This run uses the IHP SG13G2 PDK with a modified .lib file. The gates' delay, capacitance and power values were changed, so the results differ from those of the original IHP SG13G2. The other PDK files (.lef, .gds, wire RC) are unchanged.

--- src/rtl/barrett_correction.sv ---
// Purpose : final Barrett correction; r = (x - q*m) mod 2^rw, then up to two
//           conditional subtractions of m, giving r < m (out_err if not).
// Latency : 3 cycles from the accepting edge to out_valid.
// Backpres: one operand set in flight; in_ready only in IDLE; result held
//           in DONE until out_ready.
// Ports   : clk, rst_n (async, active-low)
//           in_valid/in_ready, x_lo[rw], qm_lo[rw], m[width]  -- operand side
//           out_valid/out_ready, r[width], out_err            -- result side
module barrett_correction #(
  parameter int width = 110,
  parameter int rw    = 112
) (
  input  logic             clk,
  input  logic             rst_n,
  input  logic             in_valid,
  output logic             in_ready,
  input  logic [rw-1:0]    x_lo,
  input  logic [rw-1:0]    qm_lo,
  input  logic [width-1:0] m,
  output logic             out_valid,
  input  logic             out_ready,
  output logic [width-1:0] r,
  output logic             out_err
);

  typedef enum logic [2:0] {
    ST_IDLE,
    ST_SUB,
    ST_COR1,
    ST_COR2,
    ST_DONE
  } state_t;

  state_t           state_q, state_d;
  logic [rw-1:0]    x_q, x_d;
  logic [rw-1:0]    qm_q, qm_d;
  logic [width-1:0] m_q, m_d;
  logic [rw-1:0]    t_q, t_d;
  logic [width-1:0] r_q, r_d;
  logic             out_err_q, out_err_d;

  // Shared correction datapath: one rw-bit compare plus subtract on t_q,
  // used by both COR1 and COR2.
  logic [rw-1:0] m_ext;
  logic          t_ge;
  logic [rw-1:0] t_sub;
  logic [rw-1:0] t_cor;
  logic          t2_ge;

  always_comb begin
    m_ext = {{(rw-width){1'b0}}, m_q};
    t_ge  = (t_q >= m_ext);
    t_sub = t_q - m_ext;
    t_cor = t_ge ? t_sub : t_q;
    // Also catches nonzero bits above width, since m_ext < 2^width.
    t2_ge = (t_cor >= m_ext);
  end

  always_comb begin
    state_d   = state_q;
    x_d       = x_q;
    qm_d      = qm_q;
    m_d       = m_q;
    t_d       = t_q;
    r_d       = r_q;
    out_err_d = out_err_q;
    in_ready  = 1'b0;
    out_valid = 1'b0;

    case (state_q)
      ST_IDLE: begin
        in_ready = 1'b1;
        if (in_valid) begin
          x_d     = x_lo;
          qm_d    = qm_lo;
          m_d     = m;
          state_d = ST_SUB;
        end
      end
      ST_SUB: begin
        // Borrow out of the top is discarded: arithmetic is mod 2^rw.
        t_d     = x_q - qm_q;
        state_d = ST_COR1;
      end
      ST_COR1: begin
        t_d     = t_cor;
        state_d = ST_COR2;
      end
      ST_COR2: begin
        r_d       = t_cor[width-1:0];
        out_err_d = t2_ge;
        state_d   = ST_DONE;
      end
      ST_DONE: begin
        out_valid = 1'b1;
        if (out_ready) begin
          state_d = ST_IDLE;
        end
      end
      default: begin
        state_d = ST_IDLE;
      end
    endcase
  end

  always_ff @(posedge clk or negedge rst_n) begin
    if (!rst_n) begin
      state_q   <= ST_IDLE;
      x_q       <= '0;
      qm_q      <= '0;
      m_q       <= '0;
      t_q       <= '0;
      r_q       <= '0;
      out_err_q <= 1'b0;
    end else begin
      state_q   <= state_d;
      x_q       <= x_d;
      qm_q      <= qm_d;
      m_q       <= m_d;
      t_q       <= t_d;
      r_q       <= r_d;
      out_err_q <= out_err_d;
    end
  end

  assign r       = r_q;
  assign out_err = out_err_q;

endmodule

--- config.mk ---
export PLATFORM = ihp-sg13g2
export DESIGN_NAME = barrett_correction
export DESIGN_NICKNAME = d
export VERILOG_FILES = /design/src/rtl/barrett_correction.sv
export SDC_FILE = /design/constraint.sdc
export NUM_CORES = 2
export LEC_CHECK = 0
export BUFFER_PORTS_ARGS = -buffer_cell sg13g2_buf_2
export CAP_MARGIN = 0
export CORE_MARGIN = 25
export CORE_UTILIZATION = 50
export CTS_CLUSTER_DIAMETER = 100
export DETAILED_ROUTE_END_ITERATION = 10
export HOLD_SLACK_MARGIN = 0.05
export LIB_FILES = /design/modified/sg13g2_stdcell_typ_1p20V_25C.lib
export PLACE_DENSITY = 0.69
export SETUP_SLACK_MARGIN = 0.02
export SYNTH_ARGS = -nofsm -noshare
export SYNTH_HDL_FRONTEND = slang
export SYNTH_SLANG_ARGS = --single-unit
--- constraint.sdc ---
create_clock -name clk -period 7.82 [get_ports clk]
set_input_delay 1.564 -clock clk [delete_from_list [all_inputs] [get_ports clk]]
set_output_delay 1.564 -clock clk [all_outputs]
set_load 0.01 [all_outputs]
--- ihp-sg13g2_excerpts/config.mk ---
# Some lines of ihp-sg13g2/config.mk
# A value set with ?= is a default, which the design's own settings replace.
export DONT_USE_CELLS += \
sg13g2_lgcp_1 \
sg13g2_sighold \
sg13g2_slgcp_1 \
sg13g2_dfrbp_2
export IO_PLACER_V ?= Metal2
export IO_PLACER_H ?= Metal3
export MIN_ROUTING_LAYER    ?= Metal2
export MAX_ROUTING_LAYER    ?= Metal5
--- ihp-sg13g2_excerpts/tech.lef ---
# Some lines of ihp-sg13g2/lef/sg13g2_tech.lef
LAYER Metal2
  TYPE ROUTING ;
  DIRECTION VERTICAL ;
  PITCH 0.48 ;
  WIDTH 0.20 ;
END Metal2
LAYER Metal3
  TYPE ROUTING ;
  DIRECTION HORIZONTAL ;
  PITCH 0.42 ;
  WIDTH 0.20 ;
END Metal3
LAYER Metal4
  TYPE ROUTING ;
  DIRECTION VERTICAL ;
  PITCH 0.48 ;
  WIDTH 0.20 ;
END Metal4
LAYER Metal5
  TYPE ROUTING ;
  DIRECTION HORIZONTAL ;
  PITCH 0.42 ;
  WIDTH 0.20 ;
END Metal5
# Some lines of ihp-sg13g2/lef/sg13g2_stdcell.lef
SITE CoreSite
  CLASS CORE ;
  SIZE 0.48 BY 3.78 ;
END CoreSite
--- ihp-sg13g2_excerpts/setRC.tcl ---
# Some lines of ihp-sg13g2/setRC.tcl
# Resistance in kohm and capacitance in pF, per um of wire. Final timing uses extracted values instead.
set_layer_rc -layer Metal2 -resistance 2.53519E-03 -capacitance 1.69121E-04
set_layer_rc -layer Metal3 -resistance 1.54329E-03 -capacitance 1.82832E-04
set_layer_rc -layer Metal4 -resistance 6.31424E-04 -capacitance 1.66454E-04
set_layer_rc -layer Metal5 -resistance 6.84051E-04 -capacitance 8.57431E-05
set_wire_rc -signal -resistance 2.07259E-03 -capacitance 1.73072E-04
set_wire_rc -clock -resistance 2.48603E-03 -capacitance 1.44812E-04
--- ihp-sg13g2_excerpts/modified/cells.lib ---
/* modified .lib (not the original values) */
/* Excerpt of the modified library that the flow read. It holds, for a selection of cell families,
   the type with the most instances after synthesis. It also covers part of the worst setup path
   after layout. Delay tables are given for some arcs of that path, cut to the rows and columns near
   its slews and loads. Of an arc's conditions, only those that set its delay on the path are kept.
   The other tables are samples, cut to their first index points. Everything else is left out. */
/* /design/modified/sg13g2_stdcell_typ_1p20V_25C.lib (modified) */
library (sg13g2_stdcell_typ_1p20V_25C) {
  delay_model : table_lookup;
  capacitive_load_unit (1,pf);
  leakage_power_unit : "1pW";
  time_unit : "1ns";
  voltage_unit : "1V";
  input_threshold_pct_fall : 50;
  input_threshold_pct_rise : 50;
  nom_voltage : 1.2;
  output_threshold_pct_fall : 50;
  output_threshold_pct_rise : 50;
  slew_lower_threshold_pct_fall : 20;
  slew_lower_threshold_pct_rise : 20;
  slew_upper_threshold_pct_fall : 80;
  slew_upper_threshold_pct_rise : 80;
  power_lut_template (POWER_7x7ds1) {
    variable_1 : input_transition_time;
    variable_2 : total_output_net_capacitance;
  }
  lu_table_template (TIMING_DELAY_7x7ds1) {
    variable_1 : input_net_transition;
    variable_2 : total_output_net_capacitance;
  }
  power_lut_template (passive_POWER_7x1ds1) {
    variable_1 : input_transition_time;
  }
  cell (sg13g2_a21oi_1) {
    area : 9.072;
    cell_leakage_power : 210.638;
    pin (Y) {
      direction : "output";
      function : "!((A1*A2)+B1)";
    }
    pin (A1) {
      direction : "input";
      capacitance : 0.00458116;
    }
    pin (A2) {
      direction : "input";
      capacitance : 0.00463522;
    }
    pin (B1) {
      direction : "input";
      capacitance : 0.004375;
    }
  }
  cell (sg13g2_a221oi_1) {
    area : 14.5152;
    pin (Y) {
      direction : "output";
      function : "!((A1*A2)+(B1*B2)+C1)";
      timing () {
        related_pin : "A2";
        timing_sense : negative_unate;
        timing_type : combinational;
        when : "(A1 * B1 * !B2 * !C1)";
        cell_rise (TIMING_DELAY_7x7ds1) {
          index_1 ("0.174, 0.3294, 0.6408");
          index_2 ("0.001, 0.0234");
          values ( \
            "0.296538, 0.653138", \
            "0.350397, 0.727193", \
            "0.422497, 0.851595" \
          );
        }
      }
    }
    pin (A1) {
      direction : "input";
      capacitance : 0.00450916;
    }
    pin (A2) {
      direction : "input";
      capacitance : 0.00456375;
    }
    pin (B1) {
      direction : "input";
      capacitance : 0.00444529;
    }
    pin (B2) {
      direction : "input";
      capacitance : 0.0045913;
    }
    pin (C1) {
      direction : "input";
      capacitance : 0.00434097;
    }
  }
  cell (sg13g2_and2_1) {
    area : 9.072;
    cell_leakage_power : 268.34;
    pin (X) {
      direction : "output";
      function : "(A*B)";
    }
    pin (A) {
      direction : "input";
      capacitance : 0.00373756;
    }
    pin (B) {
      direction : "input";
      capacitance : 0.0037281;
    }
  }
  cell (sg13g2_and2_2) {
    area : 10.8864;
    pin (X) {
      direction : "output";
      function : "(A*B)";
      timing () {
        related_pin : "A";
        timing_sense : positive_unate;
        timing_type : combinational;
        cell_rise (TIMING_DELAY_7x7ds1) {
          index_1 ("0.0186, 0.0966, 0.174");
          index_2 ("0.001, 0.0468, 0.078");
          values ( \
            "0.137075, 0.267045, 0.34054", \
            "0.197798, 0.329174, 0.402667", \
            "0.24126, 0.375815, 0.449492" \
          );
        }
      }
    }
    pin (A) {
      direction : "input";
      capacitance : 0.0037318;
    }
    pin (B) {
      direction : "input";
      capacitance : 0.00375323;
    }
  }
  cell (sg13g2_buf_1) {
    area : 7.2576;
    cell_leakage_power : 182.023;
    pin (X) {
      direction : "output";
      function : "A";
      timing () {
        related_pin : "A";
        timing_sense : positive_unate;
        timing_type : combinational;
        cell_rise (TIMING_DELAY_7x7ds1) {
          index_1 ("0.0186, 0.0966");
          index_2 ("0.001, 0.0234");
          values ( \
            "0.0825035, 0.191423", \
            "0.137737, 0.247718" \
          );
        }
      }
    }
    pin (A) {
      direction : "input";
      capacitance : 0.00321401;
    }
  }
  cell (sg13g2_dfrbpq_1) {
    area : 48.9888;
    cell_leakage_power : 612.619;
    pin (Q) {
      direction : "output";
      function : "IQ";
      timing () {
        related_pin : "CLK";
        timing_sense : non_unate;
        timing_type : rising_edge;
        cell_rise (TIMING_DELAY_7x7ds1) {
          index_1 ("0.0186, 0.0966, 0.174");
          index_2 ("0.001, 0.0234, 0.039");
          values ( \
            "0.207895, 0.294669, 0.35228", \
            "0.257864, 0.345404, 0.403168", \
            "0.292004, 0.379383, 0.437132" \
          );
        }
      }
    }
    pin (CLK) {
      direction : "input";
      capacitance : 0.00332362;
      internal_power () {
        rise_power (passive_POWER_7x1ds1) {
          index_1 ("0.0186, 0.0966");
          values ( \
            "0.00872697, 0.0084218" \
          );
        }
      }
    }
    pin (D) {
      direction : "input";
      capacitance : 0.00170354;
    }
    pin (RESET_B) {
      direction : "input";
      capacitance : 0.00610399;
    }
    ff (IQ,IQN) {
      clear : "RESET_B'";
      clocked_on : "CLK";
      next_state : "D";
    }
  }
  cell (sg13g2_inv_1) {
    area : 5.4432;
    cell_leakage_power : 61.1131;
    pin (Y) {
      direction : "output";
      function : "!(A)";
      timing () {
        related_pin : "A";
        timing_sense : negative_unate;
        timing_type : combinational;
        cell_rise (TIMING_DELAY_7x7ds1) {
          index_1 ("0.0186, 0.0966");
          index_2 ("0.001, 0.0234, 0.039");
          values ( \
            "0.0199478, 0.08235, 0.124293", \
            "0.0386384, 0.123558, 0.167172" \
          );
        }
      }
    }
    pin (A) {
      direction : "input";
      capacitance : 0.00298215;
    }
  }
  cell (sg13g2_mux2_1) {
    area : 18.144;
    cell_leakage_power : 406.459;
    pin (X) {
      direction : "output";
      function : "(!S*A0)+(S*A1)";
      timing () {
        related_pin : "A0";
        timing_sense : positive_unate;
        timing_type : combinational;
        cell_rise (TIMING_DELAY_7x7ds1) {
          index_1 ("0.0186, 0.0966");
          index_2 ("0.001, 0.0234");
          values ( \
            "0.122865, 0.232691", \
            "0.178094, 0.288438" \
          );
        }
      }
      internal_power () {
        related_pin : "S";
        rise_power (POWER_7x7ds1) {
          index_1 ("0.0186, 0.0966");
          index_2 ("0.001, 0.0234");
          values ( \
            "0.00807833, 0.00841706", \
            "0.00799703, 0.00831859" \
          );
        }
      }
    }
    pin (A0) {
      direction : "input";
      capacitance : 0.00300299;
    }
    pin (A1) {
      direction : "input";
      capacitance : 0.00311538;
    }
    pin (S) {
      direction : "input";
      capacitance : 0.00545433;
    }
  }
  cell (sg13g2_nand2_1) {
    area : 7.2576;
    cell_leakage_power : 91.8075;
    pin (Y) {
      direction : "output";
      function : "!(A*B)";
    }
    pin (A) {
      direction : "input";
      capacitance : 0.00300137;
    }
    pin (B) {
      direction : "input";
      capacitance : 0.00309724;
    }
  }
  cell (sg13g2_nand4_1) {
    area : 10.8864;
    pin (Y) {
      direction : "output";
      function : "!(A*B*C*D)";
      timing () {
        related_pin : "D";
        timing_sense : negative_unate;
        timing_type : combinational;
        cell_fall (TIMING_DELAY_7x7ds1) {
          index_1 ("0.174, 0.3294");
          index_2 ("0.001, 0.0234");
          values ( \
            "0.170775, 0.423139", \
            "0.205862, 0.47792" \
          );
        }
      }
    }
    pin (A) {
      direction : "input";
      capacitance : 0.00298587;
    }
    pin (B) {
      direction : "input";
      capacitance : 0.00313075;
    }
    pin (C) {
      direction : "input";
      capacitance : 0.00315023;
    }
    pin (D) {
      direction : "input";
      capacitance : 0.00311931;
    }
  }
  cell (sg13g2_nor2_1) {
    area : 7.2576;
    cell_leakage_power : 125.214;
    pin (Y) {
      direction : "output";
      function : "!(A+B)";
    }
    pin (A) {
      direction : "input";
      capacitance : 0.0035576;
    }
    pin (B) {
      direction : "input";
      capacitance : 0.0034153;
    }
  }
  cell (sg13g2_nor2_2) {
    area : 10.8864;
    pin (Y) {
      direction : "output";
      function : "!(A+B)";
      timing () {
        related_pin : "B";
        timing_sense : negative_unate;
        timing_type : combinational;
        cell_rise (TIMING_DELAY_7x7ds1) {
          index_1 ("0.0966, 0.174, 0.3294, 0.6408");
          index_2 ("0.001, 0.0234");
          values ( \
            "0.0933687, 0.241168", \
            "0.112484, 0.29252", \
            "0.138994, 0.371045", \
            "0.1738, 0.482401" \
          );
        }
      }
    }
    pin (A) {
      direction : "input";
      capacitance : 0.00678988;
    }
    pin (B) {
      direction : "input";
      capacitance : 0.00655705;
    }
  }
  cell (sg13g2_o21ai_1) {
    area : 9.072;
    cell_leakage_power : 163.366;
    pin (Y) {
      direction : "output";
      function : "!((A1+A2)*B1)";
      timing () {
        related_pin : "A1";
        timing_sense : negative_unate;
        timing_type : combinational;
        cell_fall (TIMING_DELAY_7x7ds1) {
          index_1 ("0.0966, 0.174, 0.3294, 0.6408");
          index_2 ("0.001, 0.0234");
          values ( \
            "0.0776049, 0.187148", \
            "0.0952792, 0.218676", \
            "0.118158, 0.269822", \
            "0.145848, 0.348165" \
          );
        }
      }
      internal_power () {
        related_pin : "B1";
        rise_power (POWER_7x7ds1) {
          index_1 ("0.0186, 0.0966, 0.174");
          index_2 ("0.001, 0.0234");
          values ( \
            "0.00101842, 0.00132726", \
            "0.000926194, 0.00118532", \
            "0.00101536, 0.00109833" \
          );
        }
      }
    }
    pin (A1) {
      direction : "input";
      capacitance : 0.00360756;
    }
    pin (A2) {
      direction : "input";
      capacitance : 0.00357444;
    }
    pin (B1) {
      direction : "input";
      capacitance : 0.0034343;
    }
  }
  cell (sg13g2_or2_1) {
    area : 9.072;
    cell_leakage_power : 110.299;
    pin (X) {
      direction : "output";
      function : "(A+B)";
      timing () {
        related_pin : "A";
        timing_sense : positive_unate;
        timing_type : combinational;
        cell_rise (TIMING_DELAY_7x7ds1) {
          index_1 ("0.0186, 0.0966, 0.174");
          index_2 ("0.001, 0.0234, 0.039");
          values ( \
            "0.077786, 0.168831, 0.228768", \
            "0.129072, 0.220839, 0.280849", \
            "0.162146, 0.255112, 0.315066" \
          );
        }
      }
    }
    pin (A) {
      direction : "input";
      capacitance : 0.00377719;
    }
    pin (B) {
      direction : "input";
      capacitance : 0.00351459;
    }
  }
  cell (sg13g2_xnor2_1) {
    area : 14.5152;
    cell_leakage_power : 268.778;
    pin (Y) {
      direction : "output";
      function : "!(A^B)";
      timing () {
        related_pin : "A";
        timing_sense : non_unate;
        timing_type : combinational;
        cell_rise (TIMING_DELAY_7x7ds1) {
          index_1 ("0.0186, 0.0966");
          index_2 ("0.001, 0.0234");
          values ( \
            "0.0571159, 0.195736", \
            "0.0860347, 0.229512" \
          );
        }
      }
    }
    pin (A) {
      direction : "input";
      capacitance : 0.00736454;
    }
    pin (B) {
      direction : "input";
      capacitance : 0.00666569;
    }
  }
}
Results with the modified .lib:
Word level (Yosys, flattened, before mapping). Cells that the tools add are included.

Register bits: 560. Bits in writable memories: 0. Logic and storage cells: 28. Memories kept: 0. Latch bits: 0. Bits of input ports: 338. Memory bits (read-only): 0. Output and inout port bits: 113.

Mux-type cells: 7. $mul: 0. Divide/modulo/power cells: 0. Reduce and logical (&&, ||, !) cells: 4. Add/sub/neg operators: 2. Equal/unequal tests: 6. Shift operators: 0. Bitwise logic cells: 0. $lt $le $gt $ge: 2.

Operators with widths (number): greater-or-equal comparator 112 x 110 -> 1 bit (2); one-hot mux 112 bit (2 select lines) (1); two-way mux 112 bit (1); subtractor 112 x 110 -> 112 bit (1); subtractor 112 bit (1); one-hot mux 3 bit (5 select lines) (1); == test 3 x 2 -> 1 bit (second input constant) (2); two-way mux 3 bit (2); != test 2 bit (second input constant) (2); AND reduction 2 bit (2); == test 3 x 1 -> 1 bit (second input constant) (1); == test 3 bit (second input constant) (1); zero test 3 bit (1); two-way mux 1 bit (2); nonzero test 2 bit (1).

Depth between registers and ports, before layout.
Depth in word-level cells: 3. Depth in mapped cells: 30. Mapped depth without buffers: 21.

Worst setup path before layout. No wires, ideal clock.

Path type: reg-to-reg. From: register m_q[0]. To: register out_err_q, in the netlist out_err. Path buffers: 12. Period minus slack after synthesis: 6.040 ns. Data required time: 7.645 ns. Setup time: 0.175 ns. Stages on the path, launching flop included: 28. Data arrival time: 5.865 ns. Slack: 1.780 ns. Cell sequence: dfrbpq_1 buf_8 nor2b_2 buf_8 o21ai_1 buf_4 a221oi_1 a21o_2 a21oi_2 o21ai_1 buf_4 a21oi_1 o21ai_1 buf_2 and2_1 buf_4 buf_8 buf_8 buf_4 buf_4 buf_4 buf_4 nor2_1 xor2_1 nor4_1 and3_1 a221oi_1 o21ai_1.

Cells in the longest elaborated chain, start to end: 3. Elaborated cells on any way between the ends: 4. Those cells by class: 1 x add/sub; 2 x order compare; 1 x mux.

Ends and longest elaborated chain: start, declared (line 37) `logic [width-1:0] m_q, m_d;`; start signal, assigned (line 119) `m_q <= m_d;`; subtractor 112 x 110 -> 112 bit / greater-or-equal comparator 112 x 110 -> 1 bit (equally long branches) (line 53, 52); two-way mux 112 bit (line 54) `t_cor = t_ge ? t_sub : t_q;`; greater-or-equal comparator 112 x 110 -> 1 bit * (line 56) `t2_ge = (t_cor >= m_ext);`; end signal, assigned (line 122) `out_err_q <= out_err_d;`; end, declared (line 40) `logic out_err_q, out_err_d;`.

Every way passes the cells marked *; elsewhere a longest branch is shown, timed or not. A chain may end at the register's enable or synchronous reset.

Worst setup path after layout.
From: register t_q[33]. To: register out_err_q, in the netlist out_err.

Cells in the longest elaborated chain, start to end: 3. Elaborated cells on any way between the ends: 4. Those cells by class: 1 x add/sub; 2 x order compare; 1 x mux.

Ends and longest elaborated chain: start, declared (line 38) `logic [rw-1:0] t_q, t_d;`; start signal, assigned (line 120) `t_q <= t_d;`; subtractor 112 x 110 -> 112 bit / greater-or-equal comparator 112 x 110 -> 1 bit (equally long branches) (line 53, 52); two-way mux 112 bit * (line 54); greater-or-equal comparator 112 x 110 -> 1 bit * (line 56).

Marked as above.

Use of the excerpt's cells after synthesis.
Cells by type: o21ai_1 (number 694, area 6296.0 µm²); nor2_1 (number 574, area 4165.9 µm²); dfrbpq_1 (number 560, area 27433.7 µm²); nand2_1 (number 550, area 3991.7 µm²); buf_1 (number 485, area 3519.9 µm²); xnor2_1 (number 431, area 6256.1 µm²); a21oi_1 (number 422, area 3828.4 µm²); mux2_1 (number 365, area 6622.6 µm²); inv_1 (number 302, area 1643.8 µm²); a221oi_1 (number 121, area 1756.3 µm²); and2_1 (number 82, area 743.9 µm²); nand4_1 (number 70, area 762.0 µm²); or2_1 (number 53, area 480.8 µm²); nor2_2 (number 3, area 32.7 µm²); other types (22) (number 1458, area 15778.6 µm²); total (number 6170, area 83312.4 µm²).

Worst setup path after layout, arc by arc. With extracted wires. A load is pins plus wire; the timer also models wire resistance, so a delay can differ from the table's value at that load.

Path type: reg-to-reg. Clock arrival at the launching flip-flop: 0.7210 ns.

Arcs: dfrbpq_1 (timing arc CLK->Q, edges rise->rise, wire delay to the input 0.0000 ns, input slew 0.0423 ns, output load 0.0321 pF, arc delay 0.3415 ns, output arrival 1.0626 ns); nor2b_1 (timing arc B_N->Y, edges rise->rise, wire delay to the input 0.0010 ns, input slew 0.1803 ns, output load 0.0099 pF, arc delay 0.3269 ns, output arrival 1.3905 ns); a21oi_1 (timing arc A2->Y, edges rise->fall, wire delay to the input 0.0001 ns, input slew 0.2152 ns, output load 0.0091 pF, arc delay 0.2506 ns, output arrival 1.6412 ns); nor2_2 (timing arc B->Y, edges fall->rise, wire delay to the input 0.0001 ns, input slew 0.1965 ns, output load 0.0154 pF, arc delay 0.2371 ns, output arrival 1.8784 ns); a221oi_1 (timing arc A1->Y, edges rise->fall, wire delay to the input 0.0002 ns, input slew 0.1957 ns, output load 0.0127 pF, arc delay 0.3178 ns, output arrival 2.1964 ns); buf_1 (timing arc A->X, edges fall->fall, wire delay to the input 0.0002 ns, input slew 0.2630 ns, output load 0.0055 pF, arc delay 0.2210 ns, output arrival 2.4176 ns); nor4_1 (timing arc B->Y, edges fall->rise, wire delay to the input 0.0000 ns, input slew 0.0578 ns, output load 0.0094 pF, arc delay 0.4049 ns, output arrival 2.8225 ns); nor4_1 (timing arc D->Y, edges rise->fall, wire delay to the input 0.0000 ns, input slew 0.4152 ns, output load 0.0045 pF, arc delay 0.1993 ns, output arrival 3.0219 ns); buf_1 (timing arc A->X, edges fall->fall, wire delay to the input 0.0000 ns, input slew 0.1618 ns, output load 0.0160 pF, arc delay 0.2340 ns, output arrival 3.2560 ns); a22oi_1 (timing arc B1->Y, edges fall->rise, wire delay to the input 0.0005 ns, input slew 0.1008 ns, output load 0.0098 pF, arc delay 0.2503 ns, output arrival 3.5067 ns); buf_2 (timing arc A->X, edges rise->rise, wire delay to the input 0.0002 ns, input slew 0.2214 ns, output load 0.0268 pF, arc delay 0.2818 ns, output arrival 3.7887 ns); and2_2 (timing arc A->X, edges rise->rise, wire delay to the input 0.0011 ns, input slew 0.1147 ns, output load 0.0178 pF, arc delay 0.2563 ns, output arrival 4.0461 ns); [... 9 more ...]; buf_1 (timing arc A->X, edges rise->rise, wire delay to the input 0.0000 ns, input slew 0.0499 ns, output load 0.0056 pF, arc delay 0.1272 ns, output arrival 5.8017 ns); buf_1 (timing arc A->X, edges rise->rise, wire delay to the input 0.0000 ns, input slew 0.0548 ns, output load 0.0048 pF, arc delay 0.1266 ns, output arrival 5.9283 ns); buf_1 (timing arc A->X, edges rise->rise, wire delay to the input 0.0000 ns, input slew 0.0500 ns, output load 0.0052 pF, arc delay 0.1255 ns, output arrival 6.0539 ns); buf_1 (timing arc A->X, edges rise->rise, wire delay to the input 0.0000 ns, input slew 0.0526 ns, output load 0.0068 pF, arc delay 0.1350 ns, output arrival 6.1889 ns); buf_1 (timing arc A->X, edges rise->rise, wire delay to the input 0.0001 ns, input slew 0.0626 ns, output load 0.0111 pF, arc delay 0.1630 ns, output arrival 6.3520 ns); buf_1 (timing arc A->X, edges rise->rise, wire delay to the input 0.0003 ns, input slew 0.0904 ns, output load 0.0096 pF, arc delay 0.1752 ns, output arrival 6.5275 ns); buf_1 (timing arc A->X, edges rise->rise, wire delay to the input 0.0002 ns, input slew 0.0816 ns, output load 0.0066 pF, arc delay 0.1546 ns, output arrival 6.6823 ns); nor2_1 (timing arc A->Y, edges rise->fall, wire delay to the input 0.0001 ns, input slew 0.0628 ns, output load 0.0076 pF, arc delay 0.1059 ns, output arrival 6.7883 ns); nor2b_2 (timing arc A->Y, edges fall->rise, wire delay to the input 0.0001 ns, input slew 0.1387 ns, output load 0.0264 pF, arc delay 0.2666 ns, output arrival 7.0550 ns); nand4_1 (timing arc D->Y, edges rise->fall, wire delay to the input 0.0011 ns, input slew 0.2496 ns, output load 0.0181 pF, arc delay 0.3880 ns, output arrival 7.4441 ns); a221oi_1 (timing arc A2->Y, edges fall->rise, wire delay to the input 0.0006 ns, input slew 0.3525 ns, output load 0.0080 pF, arc delay 0.4744 ns, output arrival 7.9191 ns); o21ai_1 (timing arc A1->Y, edges rise->fall, wire delay to the input 0.0001 ns, input slew 0.3181 ns, output load 0.0028 pF, arc delay 0.1284 ns, output arrival 8.0477 ns).

Data arrival time: 8.0477 ns. Data required time: 8.3709 ns. Slack: 0.3232 ns.

Results with the modified .lib:
==> key figures <==
Yosys
  • Netlist cell types: 36
  • Syn nets: 6508
  • Post-synthesis xor/xnor area fraction: 0.104
  • Top_reg_cell synth: dfrbpq_1
  • Seq cells post-synth: 560
  • Post-synthesis compound-gate area fraction: 0.175
  • Syn. warnings: 1
  • Synthesized cell area: 0.0833 mm^2
  • Simple-Gate Fraction of Synth Area: 0.233
  • Mapped Cells: 6170
  • Mean Syn Cell Area: 13.5 um^2
  • Largest family of logic cells by synthesized area: simple AND/OR/NAND/NOR gates
  • Mux cell area share after synthesis: 0.0795
  • Post-synthesis sequential area ratio: 0.329

STA
  • Pins over their fanout limit: 1
  • Fmax: roughly 130 MHz
  • Relative slew slack: 0.622
  • Fin crit share: 0.959
  • Crit path time final: 7.50 ns
  • Clock Skews: 0.0220 ns
  • Worst-Margin Slew: 0.947 ns
  • Setup ws final: 0.323 ns
  • Final-report hold violation count: 0
  • Min Hold Slack: 0.388 ns
  • Slew Limit Fails: 0
  • Final Setup Violations: 0

Global routing
  • Total gr overflow: 0
  • First-pass GRT wire length: 317 mm
  • Vias in the first global route: 43600
  • Initial antenna violation count: 0
  • Total track usage: 0.130
  • Largest net degree at the start of global routing: 17

Flow run
  • Max Cap Violations: 0

Clock network
  • Reg clk slew, reported paths: 0.05 ns
  • Longest Clk Path Bufs: 3
  • Clock Sinks: 560
  • Post-CTS Hold Fix Bufs: 0
  • Later-pin clock latency in the skew report: ~0.73 ns
  • H-tree lvl count: 4
  • CTS tree: built
  • CTS buffer count: 90
  • CTS Root Cell: buf_16

Routing
  • DRC violations left: 0
  • Average routed wire per standard cell: 32.2 um
  • DR pass1 iterations: 5
  • Remaining antenna violation count after routing: 0
  • Drt total wl: 218 mm
  • Detailed-route via count: 45000
  • DRT iter0 DRCs: 3357
  • Vias per cell: about 6.6

Die
  • Height of the chip: 458 um
  • I/O pin count: 451
  • Total die area: 0.210 mm^2
  • Core area: ~0.16 mm^2
  • Die Width: 458 um
  • Initial core utilization: 0.505
  • Rows: 107
  • # Taps: 0

Finish
  • # fillers: 9316
  • Final core occ: 0.561
  • # nets final: 7095
  • P&R area growth vs syn: 10.9%
  • Finished layout cell area: 0.0924 mm^2
  • Diode count: 0
  • Share of cells above drive strength 1: 0.103
  • Area occupied by registers: approximately 0.027 mm^2
  • Area of the multi-input gates: 0.0496 mm^2

Worst setup path
  • Startpoint types: flop
  • Slowest stage delay, CP: 0.47 ns
  • Reg2reg path depth: 32
  • Slowest stage cell, crit path: a221oi_1
  • Crit path arrival time: 8.05 ns
  • Worst-path fanout max: 6
  • CP required: about 8.4 ns
  • CP Class: reg2reg
  • CP most frequent cell: buf_1
  • Crit. End Element: flop
  • Worst flop-to-flop path endpoint: out_err
  • Critical R2R Launch: t_q[33]
  • Reg2reg setup slack: 0.32 ns

Status
  • Status: complete, but fails checks
  • Failing checks: max-fanout violations

Place
  • Post-DP HPWL: 183 mm
  • Setup WS pre-CTS: -0.775 ns
  • IO buf count: 450
  • Cell Area, Placed: 0.0869 mm^2
  • Routability Congestion: 0.558

Worst hold path
  • Hold_sp: r[57]
  • Hold Crit Class: reg2reg
  • WHS Endpoint: r[57]
  • Min-Delay Path Depth: 2
-- state kept, by name, indices dropped and copies added (netlist names) --
signal / cells
m_q: 110
out_err: 1
qm_q: 112
r: 110
state_q: 3
t_q: 112
x_q: 112
-- per-layer routing --
layer   vias to the layer above  routed length [um]  global-route usage
Metal1                    22500                   -                   -
Metal2                    20800               98700               0.285
Metal3                     1639              107000               0.232
Metal4                       60               11900             0.00414
Metal5                        -                 961             0.00157
-- cell usage in the layout, fill, tap and decap left out, drive strengths merged --
cell | netlist | final
nor3 | 166 | 166
nand3 | 145 | 145
a22oi | 128 | 128
a21oi | 427 | 427
nand2b | 211 | 211
dfrbpq | 560 | 560
buf | 616 | 1213
and2 | 82 | 82
a21o | 100 | 100
and3 | 38 | 38
inv | 302 | 304
nand3b | 39 | 39
o21ai | 694 | 694
xnor2 | 431 | 431
and4 | 27 | 27
nand4 | 70 | 70
xor2 | 164 | 164
mux2 | 365 | 365
a221oi | 121 | 121
nor4 | 48 | 48
or3 | 24 | 24
nand2 | 551 | 551
or2 | 53 | 53
nor2b | 210 | 210
nor2 | 577 | 577
or4 | 21 | 21
-- metrics by stage --
stage / instances / TNS [ns]
final: 6769 / 0
after global routing: 6769 / -0.131
after CTS: 6701 / 0
after detailed placement: 6594 / -0.775
after global placement: 6594 / -0.502
after floorplan: 6170 / 0
-- cell usage after synthesis, types with 70 or more instances --
cell,count,share of area
a22oi_1,128,0.017
nand3_1,145,0.016
nor2b_1,208,0.023
a221oi_1,121,0.021
a21o_1,99,0.015
mux2_1,365,0.079
buf_2,98,0.011
xnor2_1,431,0.075
and2_1,82,0.0089
nand2_1,550,0.048
a21oi_1,422,0.046
inv_1,302,0.020
nand2b_1,211,0.023
nor2_1,574,0.050
o21ai_1,694,0.076
xor2_1,164,0.029
nand4_1,70,0.0091
nor3_1,165,0.018
buf_1,485,0.042
dfrbpq_1,560,0.33
-- critical path: cells and delay by family (launching register included) --
kind | cells | cell delay, ns
AOI/OAI and AO/OA | 8 | 2.06
buffers and inverters | 14 | 2.33
DFF | 1 | 0.34
and+or+nand+nor | 10 | 2.61
-- layout make-up --
| type | instances | share of cell area |
|---|---|---|
| timing repair buffer | 1111 | 0.100 |
| multi-input combinational | 4692 | 0.536 |
| clock buffer | 102 | 0.0487 |
| sequential | 560 | 0.297 |
| inverter | 302 | 0.0178 |
| clock inverter | 2 | 0.000157 |
-- cell families after synthesis --
| kind of cell | Yosys count |
|---|---|
| AND/OR/NAND/NOR | 2262 |
| AO/OA/AOI/OAI | 1470 |
| buffers and inverters | 918 |
| XOR/XNOR | 595 |
| flip-flops | 560 |
| multiplexers | 365 |
-- repair_timing --
| action | CTS | global route |
|---|---|---|
| setup buffers | 3 | 70 |
| cloned | 0 | 0 |
| gates resized for setup | 10 | 100 |
| endpoints found under the setup margin | 1 | 1 |
| pin swaps | 3 | 62 |
-- how the worst max path moves through the flow --
stage | from | endpoint | cells past startpoint
floorplan | m_q[0] | out_err | 27
detailed placement | m_q[0] | out_err | 25
finish | t_q[33] | out_err | 32
global placement | m_q[0] | out_err | 25
CTS | m_q[0] | out_err | 25
global route | t_q[46] | out_err | 33
Power is left out: the tool's default activity adds up to more than one toggle a clock period on the data nets, which glitch-free logic cannot reach.
